`config.mk`:
```
export PLATFORM = asap7
export DESIGN_NAME = debug_exec_ctrl_flat
export DESIGN_NICKNAME = d
export VERILOG_FILES = /design/src/rtl/debug_pkg.sv /design/src/rtl/debug_exec_ctrl_if.sv /design/src/rtl/debug_exec_ctrl_rsp_serializer.sv /design/src/rtl/debug_exec_ctrl.sv /design/src/flat_wrapper.sv
export SDC_FILE = /design/constraint.sdc
export NUM_CORES = 1
export LEC_CHECK = 0
export ABC_AREA = 1
export BUFFER_PORTS_ARGS = -buffer_cell BUFx3_ASAP7_75t_R
export CORE_MARGIN = 1.2
export CORE_UTILIZATION = 34
export CORNER = BC
export CTS_BUF_LIST = BUFx2_ASAP7_75t_R BUFx4_ASAP7_75t_R BUFx8_ASAP7_75t_R
export DETAILED_ROUTE_END_ITERATION = 8
export MAX_ROUTING_LAYER = M5
export SLEW_MARGIN = 0
export SYNTH_ARGS = -nofsm -noshare
export SYNTH_HDL_FRONTEND = slang
export SYNTH_SLANG_ARGS = --single-unit
```
`constraint.sdc`:
```
# times in ps, capacitances in fF
create_clock -name clk -period 338 [get_ports clk]
set_clock_uncertainty 5 [all_clocks]
set_input_delay 101.4 -clock clk [delete_from_list [all_inputs] [get_ports clk]]
set_output_delay 101.4 -clock clk [all_outputs]
set_load 2 [all_outputs]
```
`src/rtl/debug_pkg.sv`:
```
// Shared constants for the debug execution controller: opcodes, run states, parser states.
// Latency: n/a (declarations only).
// Backpressure: n/a.
package debug_pkg;

    localparam logic [7:0] CMD_RUN   = 8'h52;
    localparam logic [7:0] CMD_STOP  = 8'h53;
    localparam logic [7:0] CMD_STEP  = 8'h4E;
    localparam logic [7:0] CMD_COUNT = 8'h43;

    localparam logic [1:0] ST_STOPPED = 2'd0;
    localparam logic [1:0] ST_RUN     = 2'd1;
    localparam logic [1:0] ST_STEP    = 2'd2;
    localparam logic [1:0] ST_HALTED  = 2'd3;

    localparam logic [1:0] PS_IDLE  = 2'd0;
    localparam logic [1:0] PS_OP_HI = 2'd1;
    localparam logic [1:0] PS_OP_LO = 2'd2;

    typedef struct packed {
        logic run;
        logic stop;
        logic step;
        logic count;
    } cmd_dec_t;

    function automatic cmd_dec_t decode_cmd(input logic [7:0] b);
        cmd_dec_t d;
        d.run   = (b == CMD_RUN);
        d.stop  = (b == CMD_STOP);
        d.step  = (b == CMD_STEP);
        d.count = (b == CMD_COUNT);
        return d;
    endfunction

endpackage

```
`src/rtl/debug_exec_ctrl_if.sv`:
```
// Debug link byte streams: host command bytes in, response bytes out.
// Latency: n/a (wires only).
// Backpressure: valid/ready on both streams; transfer when both are high at a clock edge.
interface debug_exec_ctrl_if;
    logic       cmd_valid;
    logic [7:0] cmd;
    logic       cmd_ready;
    logic       rsp_valid;
    logic [7:0] rsp_data;
    logic       rsp_ready;

    modport master (
        output cmd_valid, cmd, rsp_ready,
        input  cmd_ready, rsp_valid, rsp_data
    );

    modport slave (
        input  cmd_valid, cmd, rsp_ready,
        output cmd_ready, rsp_valid, rsp_data
    );
endinterface

```
`src/rtl/debug_exec_ctrl_rsp_serializer.sv`:
```
// Serializes a SIZE-bit word into SIZE/8 response bytes, most significant byte first.
// Latency: first byte valid the cycle after load; one byte per accepted handshake.
// Backpressure: holds the current byte stable while rsp_ready is low; busy stays high until the last handshake.
module rsp_serializer #(
    parameter int SIZE = 32
) (
    input  logic            clk,
    input  logic            rst,
    input  logic            load,
    input  logic [SIZE-1:0] load_word,
    output logic            busy,
    output logic            rsp_valid,
    output logic [7:0]      rsp_data,
    input  logic            rsp_ready
);
    localparam int NBYTES = SIZE / 8;
    localparam int IDX_W  = $clog2(NBYTES + 1);

    logic              busy_q, busy_d;
    logic [IDX_W-1:0]  idx_q, idx_d;
    logic [SIZE-1:0]   word_q, word_d;

    // Shift out one byte per handshake; a load is only honoured while idle.
    always_comb begin
        busy_d = busy_q;
        idx_d  = idx_q;
        word_d = word_q;
        if (busy_q) begin
            if (rsp_ready) begin
                word_d = word_q << 8;
                if (idx_q == IDX_W'(NBYTES - 1)) begin
                    busy_d = 1'b0;
                    idx_d  = '0;
                end else begin
                    idx_d = idx_q + IDX_W'(1);
                end
            end
        end else if (load) begin
            busy_d = 1'b1;
            idx_d  = '0;
            word_d = load_word;
        end
    end

    // Serializer state registers.
    always_ff @(posedge clk or negedge rst) begin
        if (!rst) begin
            busy_q <= 1'b0;
            idx_q  <= '0;
            word_q <= '0;
        end else begin
            busy_q <= busy_d;
            idx_q  <= idx_d;
            word_q <= word_d;
        end
    end

    assign busy      = busy_q;
    assign rsp_valid = busy_q;
    assign rsp_data  = word_q[SIZE-1 -: 8];
endmodule

```
`src/rtl/debug_exec_ctrl.sv`:
```
// Host-side execution controller: decodes run/stop/step/count bytes and drives the core stall.
// Latency: a command accepted at an edge changes state at that edge; o_stall follows the next cycle.
// Backpressure: command stream is held off (cmd_ready low) while a count response is being sent.
module debug_exec_ctrl
    import debug_pkg::*;
#(
    parameter int SIZE   = 32,
    parameter int STEP_W = 16
) (
    input  logic              clk,
    input  logic              rst,
    debug_exec_ctrl_if.slave  dbg,
    input  logic              i_halt,
    output logic              o_stall,
    output logic              o_step_done,
    output logic [SIZE-1:0]   o_cycle_count,
    output logic [1:0]        o_state
);
    logic [1:0]        state_q, state_d;
    logic [STEP_W-1:0] rem_q, rem_d;
    logic [1:0]        pst_q, pst_d;
    logic [7:0]        op_hi_q, op_hi_d;
    logic [SIZE-1:0]   count_q, count_d;
    logic              step_done_q, step_done_d;

    logic              busy;
    logic              cmd_acc;
    logic              stall;
    cmd_dec_t          dec;
    logic              in_idle;
    logic              do_run, do_stop, do_count, do_step;
    logic [STEP_W-1:0] step_n;

    // Stall comes only from registered state so there is no input-to-stall path.
    assign stall    = !((state_q == ST_RUN) || ((state_q == ST_STEP) && (rem_q != '0)));
    assign cmd_acc  = dbg.cmd_valid && !busy;
    assign dec      = decode_cmd(dbg.cmd);
    assign in_idle  = cmd_acc && (pst_q == PS_IDLE);
    assign do_run   = in_idle && dec.run;
    assign do_stop  = in_idle && dec.stop;
    assign do_count = in_idle && dec.count;
    assign do_step  = cmd_acc && (pst_q == PS_OP_LO);
    assign step_n   = {op_hi_q, dbg.cmd};

    // Byte parser: opcodes in IDLE, two raw operand bytes after a step opcode.
    always_comb begin
        pst_d   = pst_q;
        op_hi_d = op_hi_q;
        if (cmd_acc) begin
            case (pst_q)
                PS_IDLE:  if (dec.step) pst_d = PS_OP_HI;
                PS_OP_HI: begin
                    op_hi_d = dbg.cmd;
                    pst_d   = PS_OP_LO;
                end
                default:  pst_d = PS_IDLE;
            endcase
        end
    end

    // Execution state, step countdown and cycle counter; a halt on an unstalled edge overrides everything.
    always_comb begin
        state_d     = state_q;
        rem_d       = rem_q;
        step_done_d = 1'b0;
        count_d     = stall ? count_q : count_q + SIZE'(1);
        if (!stall && i_halt) begin
            state_d = ST_HALTED;
        end else begin
            case (state_q)
                ST_STOPPED: begin
                    if (do_run) begin
                        state_d = ST_RUN;
                    end else if (do_step) begin
                        if (step_n != '0) begin
                            state_d = ST_STEP;
                            rem_d   = step_n;
                        end else begin
                            step_done_d = 1'b1;
                        end
                    end
                end
                ST_RUN:  if (do_stop) state_d = ST_STOPPED;
                ST_STEP: begin
                    if (do_stop) begin
                        state_d = ST_STOPPED;
                    end else if (!stall) begin
                        rem_d = rem_q - STEP_W'(1);
                        if (rem_q == STEP_W'(1)) begin
                            state_d     = ST_STOPPED;
                            step_done_d = 1'b1;
                        end
                    end
                end
                default: if (do_stop) state_d = ST_STOPPED;
            endcase
        end
    end

    // Controller state registers.
    always_ff @(posedge clk or negedge rst) begin
        if (!rst) begin
            state_q     <= ST_STOPPED;
            rem_q       <= '0;
            pst_q       <= PS_IDLE;
            op_hi_q     <= '0;
            count_q     <= '0;
            step_done_q <= 1'b0;
        end else begin
            state_q     <= state_d;
            rem_q       <= rem_d;
            pst_q       <= pst_d;
            op_hi_q     <= op_hi_d;
            count_q     <= count_d;
            step_done_q <= step_done_d;
        end
    end

    // The snapshot includes this edge's increment.
    rsp_serializer #(.SIZE(SIZE)) u_rsp (
        .clk       (clk),
        .rst       (rst),
        .load      (do_count),
        .load_word (count_d),
        .busy      (busy),
        .rsp_valid (dbg.rsp_valid),
        .rsp_data  (dbg.rsp_data),
        .rsp_ready (dbg.rsp_ready)
    );

    assign dbg.cmd_ready = !busy;
    assign o_stall       = stall;
    assign o_step_done   = step_done_q;
    assign o_cycle_count = count_q;
    assign o_state       = state_q;
endmodule

```
`src/flat_wrapper.sv`:
```
// flat-port wrapper written by rule: the top's interface ports become plain ports
module debug_exec_ctrl_flat import debug_pkg::*;
#(
    parameter int SIZE   = 32,
    parameter int STEP_W = 16
)
  (clk, rst, i_halt, o_stall, o_step_done, o_cycle_count, o_state, dbg_cmd_valid, dbg_cmd, dbg_rsp_ready, dbg_cmd_ready, dbg_rsp_valid, dbg_rsp_data);
  debug_exec_ctrl_if dbg_i ();
  input  logic clk;
  input  logic rst;
  input  logic i_halt;
  output logic o_stall;
  output logic o_step_done;
  output logic [SIZE-1:0] o_cycle_count;
  output logic [1:0] o_state;
  input wire logic [$bits(dbg_i.cmd_valid)-1:0] dbg_cmd_valid;
  input wire logic [$bits(dbg_i.cmd)-1:0] dbg_cmd;
  input wire logic [$bits(dbg_i.rsp_ready)-1:0] dbg_rsp_ready;
  output wire logic [$bits(dbg_i.cmd_ready)-1:0] dbg_cmd_ready;
  output wire logic [$bits(dbg_i.rsp_valid)-1:0] dbg_rsp_valid;
  output wire logic [$bits(dbg_i.rsp_data)-1:0] dbg_rsp_data;
  assign dbg_i.cmd_valid = dbg_cmd_valid;
  assign dbg_i.cmd = dbg_cmd;
  assign dbg_i.rsp_ready = dbg_rsp_ready;
  assign dbg_cmd_ready = dbg_i.cmd_ready;
  assign dbg_rsp_valid = dbg_i.rsp_valid;
  assign dbg_rsp_data = dbg_i.rsp_data;
  debug_exec_ctrl #(.SIZE(SIZE), .STEP_W(STEP_W)) u_core (.clk(clk), .rst(rst), .dbg(dbg_i), .i_halt(i_halt), .o_stall(o_stall), .o_step_done(o_step_done), .o_cycle_count(o_cycle_count), .o_state(o_state));
endmodule
```
* Word-level counts from Yosys, hierarchy flattened
Cells that the tools add are included.
** Storage, ports and cells
- Register bits :: 97
- Input bits :: 13
- Output and inout port bits :: 46
- Logic and storage cells :: 94
** Operators by class
- Add/subtract/negate cells :: 3
- Equal/unequal tests :: 21
- Multiplexer cells :: 37
- Bitwise operators :: 1
- Reductions and logical operators :: 23
** Operator list (number)
- two-way mux 32 bit :: 4
- two-way mux 16 bit :: 5
- adder 32 x 1 -> 32 bit, second input constant :: 1
- equality test 8 x 7 -> 1 bit, second input constant :: 4
- case mux 16 bit (2 select lines) :: 1
- nonzero test 16 bit :: 2
- two-way mux 2 bit :: 9
- equality test 16 x 1 -> 1 bit, second input constant :: 1
- subtractor 16 x 1 -> 16 bit, second input constant :: 1
- two-way mux 3 bit :: 4
- two-way mux 1 bit :: 11
- logical AND 1 bit :: 8
- != test 2 bit, second input constant :: 4
- != test 4 x 1 -> 1 bit, second input constant :: 2
- != test 4 x 3 -> 1 bit, second input constant :: 2
- case mux 2 bit (2 select lines) :: 2
- AND reduction 7 bit :: 1
- != test 2 x 1 -> 1 bit, second input constant :: 3
- AND reduction 2 bit :: 3
- AND reduction 5 bit :: 1
- equality test 2 x 1 -> 1 bit, second input constant :: 2
- equality test 2 bit, second input constant :: 2
- zero test 2 bit :: 2
- nonzero test 2 bit :: 2
- 7 further kinds :: 8

* Depth between registers and ports, before layout
Gate-level depths: netlist of run 1.
- Depth in word-level cells :: 7
- Mapped depth :: 10
- Gate-level depth less buffers :: 10

* Modules after synthesis
A second synthesis of run 1 with hierarchy kept.
** Second synthesis, totals
- Cells, all modules :: 676
- Area total of the unflattened synthesis :: 93.283 um2
** By module, submodules not included
- debug_exec_ctrl :: instances 1, cells an instance 438, area an instance 58.889 um2, sequential area each 23.124 um2
- rsp_serializer :: instances 1, cells an instance 238, area an instance 34.394 um2, sequential area each 13.647 um2

* Least setup slack after synthesis of run 1
No wires, ideal clock.
- Path type :: input to register
- Start point :: input port dbg_cmd[7]
- End point :: register u_core.rem_q[0]
- Setup time :: 15.5 ps
- Arrival time :: 252.9 ps
- Data required time :: 317.5 ps
- Setup slack :: 64.6 ps
- Cell stages on the path :: 8
- Path buffers :: 1
- Cell sequence :: INVx1 AND4x1 AND2x2 NOR2x2 NOR2x1 NOR2x2 BUFx4f OAI21x1
** Between the ends
- Longest elaborated chain between the ends :: 4
- Elaborated cells between the ends (all ways) :: 9
- Classes of those cells :: eq/ne: 5; reduce/logical: 4
** Ends and longest elaborated chain
- start: declaration :: RTL line flat_wrapper.sv:17 : input wire logic [$bits(dbg_i.cmd)-1:0] dbg_cmd;
- equality test 8 x 7 -> 1 bit (on tied branches) :: RTL line debug_pkg.sv:30, debug_pkg.sv:29
- logical AND 1 bit (on tied branches) :: RTL line debug_exec_ctrl.sv:40, debug_exec_ctrl.sv:39
- != test 2 bit (no source line)
- AND reduction 7 bit (no source line) (*)
- end signal: assignment :: RTL line debug_exec_ctrl.sv:111 : rem_q <= rem_d;
- end: declaration :: RTL line debug_exec_ctrl.sv:20 : logic [STEP_W-1:0] rem_q, rem_d;
Every way passes the cells marked *; elsewhere a longest branch is shown, timed or not.
A chain may end at the register's enable or synchronous reset.

* Worst setup path in the final report of run 1
- Start point :: register u_core.rem_q[2]
- End point :: output port o_stall
** Between the ends
- Longest elaborated chain between the ends :: 4
** Ends and longest elaborated chain
- nonzero test 16 bit :: RTL line debug_exec_ctrl.sv:35 : assign stall = !((state_q == ST_RUN) || ((state_q == ST_STEP) && (rem_q != '0)));
- logical AND 1 bit :: RTL line debug_exec_ctrl.sv:35
- logical OR 1 bit :: RTL line debug_exec_ctrl.sv:35
- zero test 1 bit :: RTL line debug_exec_ctrl.sv:35
- end: declaration :: RTL line flat_wrapper.sv:12 : output logic o_stall;
No other way between the ends.

==> impl_results.md, run 1 <==
- Simple-gate portion of the synthesized area: 25.5%
- Die Y: 18.6 um
- CP Cell Sequence: NAND2x1 > NOR2x2 > AOI21x1 > NOR3x1 > BUFx3
- Initial Util: 34.7%
- Hold buffer count at CTS: 0
- HP Class: reg2reg
- RSZ-0062 raised after global routing: no
- Final setup TNS: 0 ps
- Max VDD drop: 0.00464 V
- Placed Cells: 918
- Seq cells post-synth: 97
- Synth top area share: 41.4%
- Maximum clock insertion buffer count: 2
- Gr ovfl total: 0
- Clock root cell: BUFx4
- Post-Syn Area per Cell: 0.135 um2
- # Post-CTS Setup Buffers: 0
- First-pass GRT wire length: 2800 um
- Vias in the first global route: 5193
- Row count: 59
- Final core utilization: 40.1%
- Cell Count, Final, Fillers Out: 935
- Status: complete, no violations
- Fin crit share: 96.0%
- Core ar.: 256 um2
- Critical path launch point: u_core.rem_q[2]$_DFFE_PN0P_
- Post-DR wirelength/cell: 1.89 um
- Post-route ant nets: 0
- Final setup violation count: 0
- Post-Syn Instances: 658
- Total Wirelength: 1760 um
- Total of max-cap violations: 0
- Post-CTS sizing: 0
- Cell area power density: 15300 nW/um2
- Cell Area, Synth: 88.8 um2
- Crit path kind: reg2out
- Leading post-synthesis cells by cell area: DFFASRHQNx1 41%, OAI21x1 7.1%, INVx1 6.8%
- DP HPWL: 1420 um
- Hold Fails Final Rpt: 0
- Share of cells above drive strength 1: 22.3%
- # DRC: 0
- Slew margin rel.: 57.2%
- Commonest non-fill, non-tap cell in the layout: INVx1
- Final nets: 826
- GRT Resource Usage Total: 8.38%
- R2R Path Start: u_core.o_state[0]$_DFFE_PN0P_
- Routability cong.: 0.574
- Number of CTS-inserted buffers: 9
- Post-synthesis adder-cell area fraction: 0%
- ANT cells: 0
- Critical Path RT: 232 ps
- Largest family of logic cells by synthesized area: simple AND/OR/NAND/NOR gates
- Max Slew Vio Count: 0
- Beginning of the worst hold path: u_core.u_rsp.word_q[4]$_DFFE_PN0P_
- Die area: 345 um2
- Fmax: 3080 MHz
- Post-synthesis sequential area ratio: 41.4%
- Critical path's slowest cell: DFFASRHQNx1
- P&R area growth vs syn: 15.6%
- Most frequent cells in the layout: 139 x INVx1, 97 x DFFASRHQNx1, 97 x TIEHIx1
- Worst Tran Pin Value: 137 ps
- IO Port Bufs: 58
- Num Clock Sinks: 97
- Die extent in x: 18.6 um
- H-Tree Level Count: 3
- CP arrival: 218 ps
- XOR/XNOR share of the synthesized area: 4.87%
- Fillers: 1344
- Compound-cell area share of the yosys netlist: 18.7%
- WHS: 34.9 ps
- Vias: 5664
- I/O pins: 59
- Post-synth cell types: 32
- Pre-antenna DRT Iters: 4
- Pin count of the biggest net entering global routing: 49
- Worst skew pair latency: 52 ps
- Slowest stage delay, CP: 57 ps
- Pleak: 52.2 nW
- Crit-path max FO: 7
- Crit path launch type: flip-flop
- Worst-path clk slew: 24 ps
- CTS tree: built
- Via density: 6.06
- Minimum clock period: 324 ps
- Yosys warns: 1
- Crit path capture type: output port
- Post-synth top area cell: DFFASRHQNx1
- DR iter-0 viols: 109
[path summary, 6_finish.rpt]
check | end | slack [ps] | depth (start not counted)
max | o_stall | 14 | 5
min | u_core.u_rsp.word_q[4]$_DFFE_PN0P_ | 35 | 1
max reg2reg | u_core.u_rsp.word_q[21]$_DFFE_PN0P_ | 45 | 8
min reg2reg | u_core.u_rsp.word_q[4]$_DFFE_PN0P_ | 35 | 1
max in group asynchronous | u_core.o_cycle_count[1]$_DFF_PN0_ | 205 | 2
min in group asynchronous | u_core.o_cycle_count[19]$_DFF_PN0_ | 59 | 1
[area by class of cell]
cell class              instances  area (um2)  area share [%]
clock buffers                   9       0.919           0.894
clock inverters                 6        1.06            1.04
inverters                     143        6.33            6.16
multi-input cells             394        43.6            42.4
flip-flops and latches         97        36.8            35.8
well taps                     118        3.44            3.35
tie cells                      97        4.24            4.13
repair buffers                 71        6.39            6.22
[Yosys cell counts, drive strengths merged]
master     number
NAND2          80
DFFASRHQN      97
TIEHI           1
INV           143
NOR3            5
AOI22          23
BUF            23
NOR2           70
OA211           1
AND2           28
OR4             2
AND4            4
XNOR2           1
AOI21          15
OR2             3
OA21            9
OAI22           4
AND3           12
XOR2           26
NAND3          20
AO32            1
AO21           30
AO22            1
OAI21          54
OA22            5
[per-stage QoR]
stage / instance area [um2] / total power, mW / setup slack (ps)
floorplan: 93.0 / 1.23 / 64.6
global placement: 101 / 1.33 / 45.7
detailed placement: 101 / 1.34 / 44.8
CTS: 103 / 1.58 / 6.01
global route: 103 / 1.64 / 3.04
finish: 103 / 1.57 / 13.5
[sequential cells by signal (all words and copies together), names as in the netlist]
name and cells:
u_core.o_cycle_count 32, u_core.o_state 2, u_core.o_step_done 1, u_core.op_hi_q 8
u_core.pst_q 2, u_core.rem_q 16, u_core.u_rsp.busy 1, u_core.u_rsp.idx_q 3
u_core.u_rsp.word_q 32
[logic make-up (layout without fill, tap and decap cells)]
logic type	after synthesis	count (layout)
other	1	97
buffers and inverters	166	229
flip-flops	97	97
XOR/XNOR	27	27
AO/OA/AOI/OAI	143	143
AND/OR/NAND/NOR	224	224
[report_power, final]
part	internal (mW)	switching (mW)	leakage [nW]	total [mW]
registers	0.462	0.0993	10.5	0.561
logic	0.301	0.462	40.5	0.763
clock network	0.0799	0.167	1.19	0.247
total	0.843	0.729	52.2	1.57
[critical path, delay by kind of cell, from the launching register on]
family,cells,cell delay [ps]
simple gates,3,67
flops,1,57
buf+inv,1,20
compound gates,1,20
[metal layers]
metal | up-vias | wire length (um) | GRT usage [%]
M1 | 2250 | - | -
M5 | 0 | 32 | 1.29
M7 | - | 0 | -
M6 | 0 | 0 | -
M4 | 35 | 73 | 1.36
M3 | 164 | 924 | 13.4
M2 | 3215 | 733 | 15.2
Note: power is estimated with default switching activity, not from simulation.
==> run 2: changes to the inputs <==
--- a/config.mk
+++ b/config.mk
@@ -7,12 +7,15 @@
 export LEC_CHECK = 0
 export ABC_AREA = 1
 export BUFFER_PORTS_ARGS = -buffer_cell BUFx3_ASAP7_75t_R
+export CELL_PAD_IN_SITES_DETAIL_PLACEMENT = 1
+export CELL_PAD_IN_SITES_GLOBAL_PLACEMENT = 2
 export CORE_MARGIN = 1.2
 export CORE_UTILIZATION = 34
 export CORNER = BC
 export CTS_BUF_LIST = BUFx2_ASAP7_75t_R BUFx4_ASAP7_75t_R BUFx8_ASAP7_75t_R
 export DETAILED_ROUTE_END_ITERATION = 8
 export MAX_ROUTING_LAYER = M5
+export PLACE_DENSITY_LB_ADDON = 0.1
 export SLEW_MARGIN = 0
 export SYNTH_ARGS = -nofsm -noshare
 export SYNTH_HDL_FRONTEND = slang
==> constraint.sdc (replaced) <==
# times in ps, capacitances in fF
create_clock -name clk -period 338 [get_ports clk]
set_clock_uncertainty 5 [all_clocks]
set_input_delay 84.5 -clock clk [delete_from_list [all_inputs] [get_ports clk]]
set_output_delay 84.5 -clock clk [all_outputs]
set_load 2 [all_outputs]
==> impl_results.md, run 2 (synthesis results as in run 1) <==
- Beginning of the worst hold path: u_core.u_rsp.word_q[1]$_DFFE_PN0P_
- Post-DR wirelength/cell: 2.14 um
- Max VDD drop: 0.00538 V
- GRT Resource Usage Total: 9.46%
- Post-route ant nets: 0
- Cell Count, Final, Fillers Out: 934
- Final setup violation count: 0
- Gr ovfl total: 0
- Worst Tran Pin Value: 169 ps
- Num Clock Sinks: 97
- ANT cells: 0
- Total Wirelength: 2000 um
- Pleak: 52.1 nW
- RSZ-0062 raised after global routing: no
- Core ar.: 256 um2
- Pin count of the biggest net entering global routing: 50
- Crit path capture type: output port
- Crit-path max FO: 7
- Endpoint of the worst register-to-register path: u_core.u_rsp.word_q[21]$_DFFE_PN0P_
- Initial Util: 34.7%
- DP HPWL: 1600 um
- Hold Fails Final Rpt: 0
- Worst skew pair latency: 52 ps
- HP Class: reg2reg
- Number of CTS-inserted buffers: 9
- Vias: 5826
- Commonest non-fill, non-tap cell in the layout: INVx1
- R2R Path Start: u_core.o_state[1]$_DFFE_PN0P_
- Via density: 6.24
- Vias in the first global route: 5850
- M2 wire length: 793 um
- Total of max-cap violations: 0
- Die Y: 18.6 um
- CTS tree: built
- Hold EP: u_core.u_rsp.word_q[1]$_DFFE_PN0P_
- P&R area growth vs syn: 15.6%
- Crit path launch type: flip-flop
- Die extent in x: 18.6 um
- Worst reg2reg path depth: 8
- I/O pins: 59
- Maximum clock insertion buffer count: 2
- M3 Wirelength: 1100 um
- Placed Cells: 918
- Overall power: 1.60 mW
- Hold depth: 1
- Share of cells above drive strength 1: 22.2%
- Die area: 345 um2
- Final setup TNS: 0 ps
- Most frequent cells in the layout: 139 x INVx1, 97 x DFFASRHQNx1, 97 x TIEHIx1
- Max Slew Vio Count: 0
- Critical Path RT: 249 ps
- # Post-CTS Setup Buffers: 0
- Status: complete, no violations
- # DRC: 0
- Hold buffer count at CTS: 0
- Row count: 59
- Worst-path clk slew: 27 ps
- H-Tree Level Count: 3
- Final nets: 824
- CP arrival: 223 ps
- Routability cong.: 0.546
- Minimum clock period: 313 ps
- First-pass GRT wire length: 3140 um
- R2r setup slk: 52 ps
- Clock root cell: BUFx4
- Pre-antenna DRT Iters: 2
- Crit path kind: reg2out
- Detail Route M4 WL: 56 um
- Slew margin rel.: 47.3%
- Fin crit share: 92.5%
- DR iter-0 viols: 118
- Fmax: 3200 MHz
- Post-CTS sizing: 0
- IO Port Bufs: 58
- Cell area power density: 15600 nW/um2
==> run 2: cell count changes in the layout (fill, tap and decap cells not counted) <==
| cell | delta |
|---|---|
| CKINVDCx6p67 | -1 |
| BUFx6f | +1 |
| BUFx3 | -3 |
| BUFx8 | +1 |
| CKINVDCx5p33 | +1 |
| INVx3 | +1 |
| INVx4 | -1 |
==> run 2: stage by stage <==
stage,hold WS (ps),setup slack (ps),instance area (um2),util [%]
finish,35.1,25.3,103,40.1
CTS,35.1,22.3,103,40.1
global route,36.2,14.8,103,40.1
detailed placement,34.5,47.2,101,39.3
global placement,35.0,49.0,101,39.3
floorplan,32.6,81.5,93.0,-
==> run 2: layout make-up <==
class,instances,area [um2]
Tie cell,97,4.24
Tap cell,118,3.44
Sequential cell,97,36.8
Clock inverter,6,1.02
Inverter,143,6.33
Fill cell,1624,154
Timing Repair Buffer,69,6.27
Multi-Input combinational cell,394,43.6
Clock buffer,10,1.09
==> run 2: worst max-delay path by stage <==
stage	from	endpoint	slack, ps	cells after the start
floorplan	dbg_cmd[7]	u_core.rem_q[0]$_DFFE_PN0P_	82	8
global placement	dbg_cmd_valid	u_core.rem_q[11]$_DFFE_PN0P_	49	11
detailed placement	dbg_cmd_valid	u_core.rem_q[11]$_DFFE_PN0P_	47	11
CTS	u_core.rem_q[0]$_DFFE_PN0P_	o_stall	22	5
global route	u_core.rem_q[0]$_DFFE_PN0P_	o_stall	15	5
finish	u_core.rem_q[0]$_DFFE_PN0P_	o_stall	25	5
==> run 2: routing by layer <==
metal	part of all wire (%)	global-route usage, %	up-vias
M6	0	-	0
M7	0	-	-
M4	2.8	1.14	51
M3	55	16.5	136
M1	-	-	2247
M5	2.8	1.90	0
M2	40	15.5	3392
==> run 2: critical path, stage by stage (launching register included) <==
cell and delay [ps]:
DFFASRHQNx1 60, NAND2x2 22, NOR2x2 22, AOI21x1 18, NOR3x1 24, BUFx3 21
==> run 2: power breakdown <==
group | internal, mW | total [mW] | leakage, nW | switching [mW]
logic | 0.303 | 0.780 | 40.3 | 0.476
clock network | 0.0921 | 0.262 | 1.31 | 0.169
registers | 0.462 | 0.559 | 10.5 | 0.0970
total | 0.857 | 1.60 | 52.1 | 0.743
==> run 3: changes to the inputs <==
--- a/config.mk
+++ b/config.mk
@@ -9,6 +9,7 @@
 export BUFFER_PORTS_ARGS = -buffer_cell BUFx3_ASAP7_75t_R
 export CELL_PAD_IN_SITES_DETAIL_PLACEMENT = 1
 export CELL_PAD_IN_SITES_GLOBAL_PLACEMENT = 2
+export CORE_ASPECT_RATIO = 2
 export CORE_MARGIN = 1.2
 export CORE_UTILIZATION = 34
 export CORNER = BC
==> impl_results.md, run 3 (synthesis results as in run 1) <==
- Post-route ant nets: 0
- Share of cells above drive strength 1: 22.2%
- Crit path launch type: flip-flop
- Row count: 84
- HP Class: reg2reg
- Sw Pwr: 0.744 mW
- Via density: 5.82
- WHS: 35.0 ps
- DP Area: 102 um2
- GRT Resource Usage Total: 9.10%
- Pre-antenna DRT Iters: 3
- Combinational power share: 46.4%
- Num Clock Sinks: 97
- Minimum clock period: 312 ps
- Hold Fails Final Rpt: 0
- Max Slew Vio Count: 0
- Gr ovfl total: 0
- # Post-CTS Setup Buffers: 0
- Vias in the first global route: 5575
- Worst Tran Pin Value: 136 ps
- R2r setup slk: 59 ps
- Sequential Area: 36.8 um2
- Clock root cell: BUFx8
- Number of CTS-inserted buffers: 9
- Crit path capture type: output port
- Post-CTS sizing: 0
- Fin crit share: 92.4%
- Final worst slack: 25.6 ps
- DP HPWL: 1500 um
- Die extent in x: 13.8 um
- First-pass GRT wire length: 3050 um
- Final nets: 824
- Pre-CTS setup slack: 56.3 ps
- Final setup violation count: 0
- Die Y: 25.3 um
- DR iter-0 viols: 81
- Maximum clock insertion buffer count: 2
- Cell area power density: 15700 nW/um2
- Max VDD drop: 0.00511 V
- H-Tree Level Count: 3
- Register share of total power: 34.3%
- Vias: 5730
- Fmax: 3200 MHz
- CTS tree: built
- IO Port Bufs: 58
- Clock power frac: 19.3%
- Worst skew pair latency: 45 ps
- P&R area growth vs syn: 18.1%
- RSZ-0062 raised after global routing: no
- Core ar.: 257 um2
- I/O pins: 59
- Most frequent cells in the layout: 139 x INVx1, 97 x DFFASRHQNx1, 97 x TIEHIx1
- Pin count of the biggest net entering global routing: 47
- Design area: 105 um2
- Commonest non-fill, non-tap cell in the layout: INVx1
- Internal: 0.900 mW
- Placed Cells: 968
- Post-DR wirelength/cell: 1.96 um
- Fillers: 1649
- Multi-input logic area: 43.6 um2
- Worst-path clk slew: 15 ps
- Final setup TNS: 0 ps
- Crit path kind: reg2out
- Die area: 349 um2
- Cell Count, Final, Fillers Out: 984
- Crit-path max FO: 15
- Critical Path RT: 249 ps
- Total Wirelength: 1930 um
- Pleak: 52.7 nW
- Initial Util: 34.5%
- # DRC: 0
- ANT cells: 0
- Hold buffer count at CTS: 0
- CP arrival: 223 ps
- Routability cong.: 0.585
- Slew margin rel.: 57.4%
- Total of max-cap violations: 0
- Status: complete, no violations
- Sw Share: 45.2%
[run 3: cell count changes in the layout (fill, tap and decap cells not counted), sizes merged]
cell,change
CKINVDC,+1
BUF,-1
[run 3: worst paths after layout]
| kind | start | end | cells after the start |
|---|---|---|---|
| max in group asynchronous | rst | u_core.u_rsp.word_q[12]$_DFFE_PN0P_ | 2 |
| min in group asynchronous | rst | u_core.op_hi_q[4]$_DFFE_PN0P_ | 1 |
| worst max-delay path | u_core.o_state[0]$_DFFE_PN0P_ | o_stall | 4 |
| worst min-delay path | u_core.u_rsp.word_q[7]$_DFFE_PN0P_ | u_core.u_rsp.word_q[7]$_DFFE_PN0P_ | 1 |
| worst max register to register | u_core.o_state[0]$_DFFE_PN0P_ | u_core.u_rsp.word_q[31]$_DFFE_PN0P_ | 7 |
| worst min register to register | u_core.u_rsp.word_q[7]$_DFFE_PN0P_ | u_core.u_rsp.word_q[7]$_DFFE_PN0P_ | 1 |
[run 3: per-stage QoR]
stage               utilization (%)  total power [mW]
floorplan                         -              1.23
global placement               39.7              1.34
detailed placement             39.7              1.34
CTS                            40.8              1.66
global route                   40.8              1.72
finish                         40.8              1.64
[run 3: power by group through the flow]
stage	Combinational [mW]	Clock, mW	Sequential, mW
2_1_floorplan	0.679	0	0.555
3_3_place_gp	0.766	0	0.574
3_5_place_dp	0.769	0	0.575
4_1_cts	0.771	0.325	0.566
5_1_grt	0.806	0.338	0.571
6_report	0.762	0.318	0.564
[run 3: layout make-up]
class	instances	area share, %
repair buffers	69	5.92
clock buffers	9	1.50
inverters	143	6.03
multi-input cells	394	41.5
clock inverters	7	1.28
flip-flops and latches	97	35.0
tie cells	97	4.04
well taps	168	4.67
[run 3: per-layer routing]
metal / track usage (%) / vias up / wire [um]
M1: - / 2247 / -
M2: 17.1 / 3255 / 863
M3: 13.3 / 189 / 916
M4: 1.70 / 39 / 92
M5: 2.14 / 0 / 53
M6: - / 0 / 0
M7: - / - / 0
[run 3: worst max-delay path, cell delays in order (launching register included)]
cell and delay, ps:
DFFASRHQNx1 63, NAND2x2 44, AOI21x1 23, NOR3x1 24, BUFx3 20
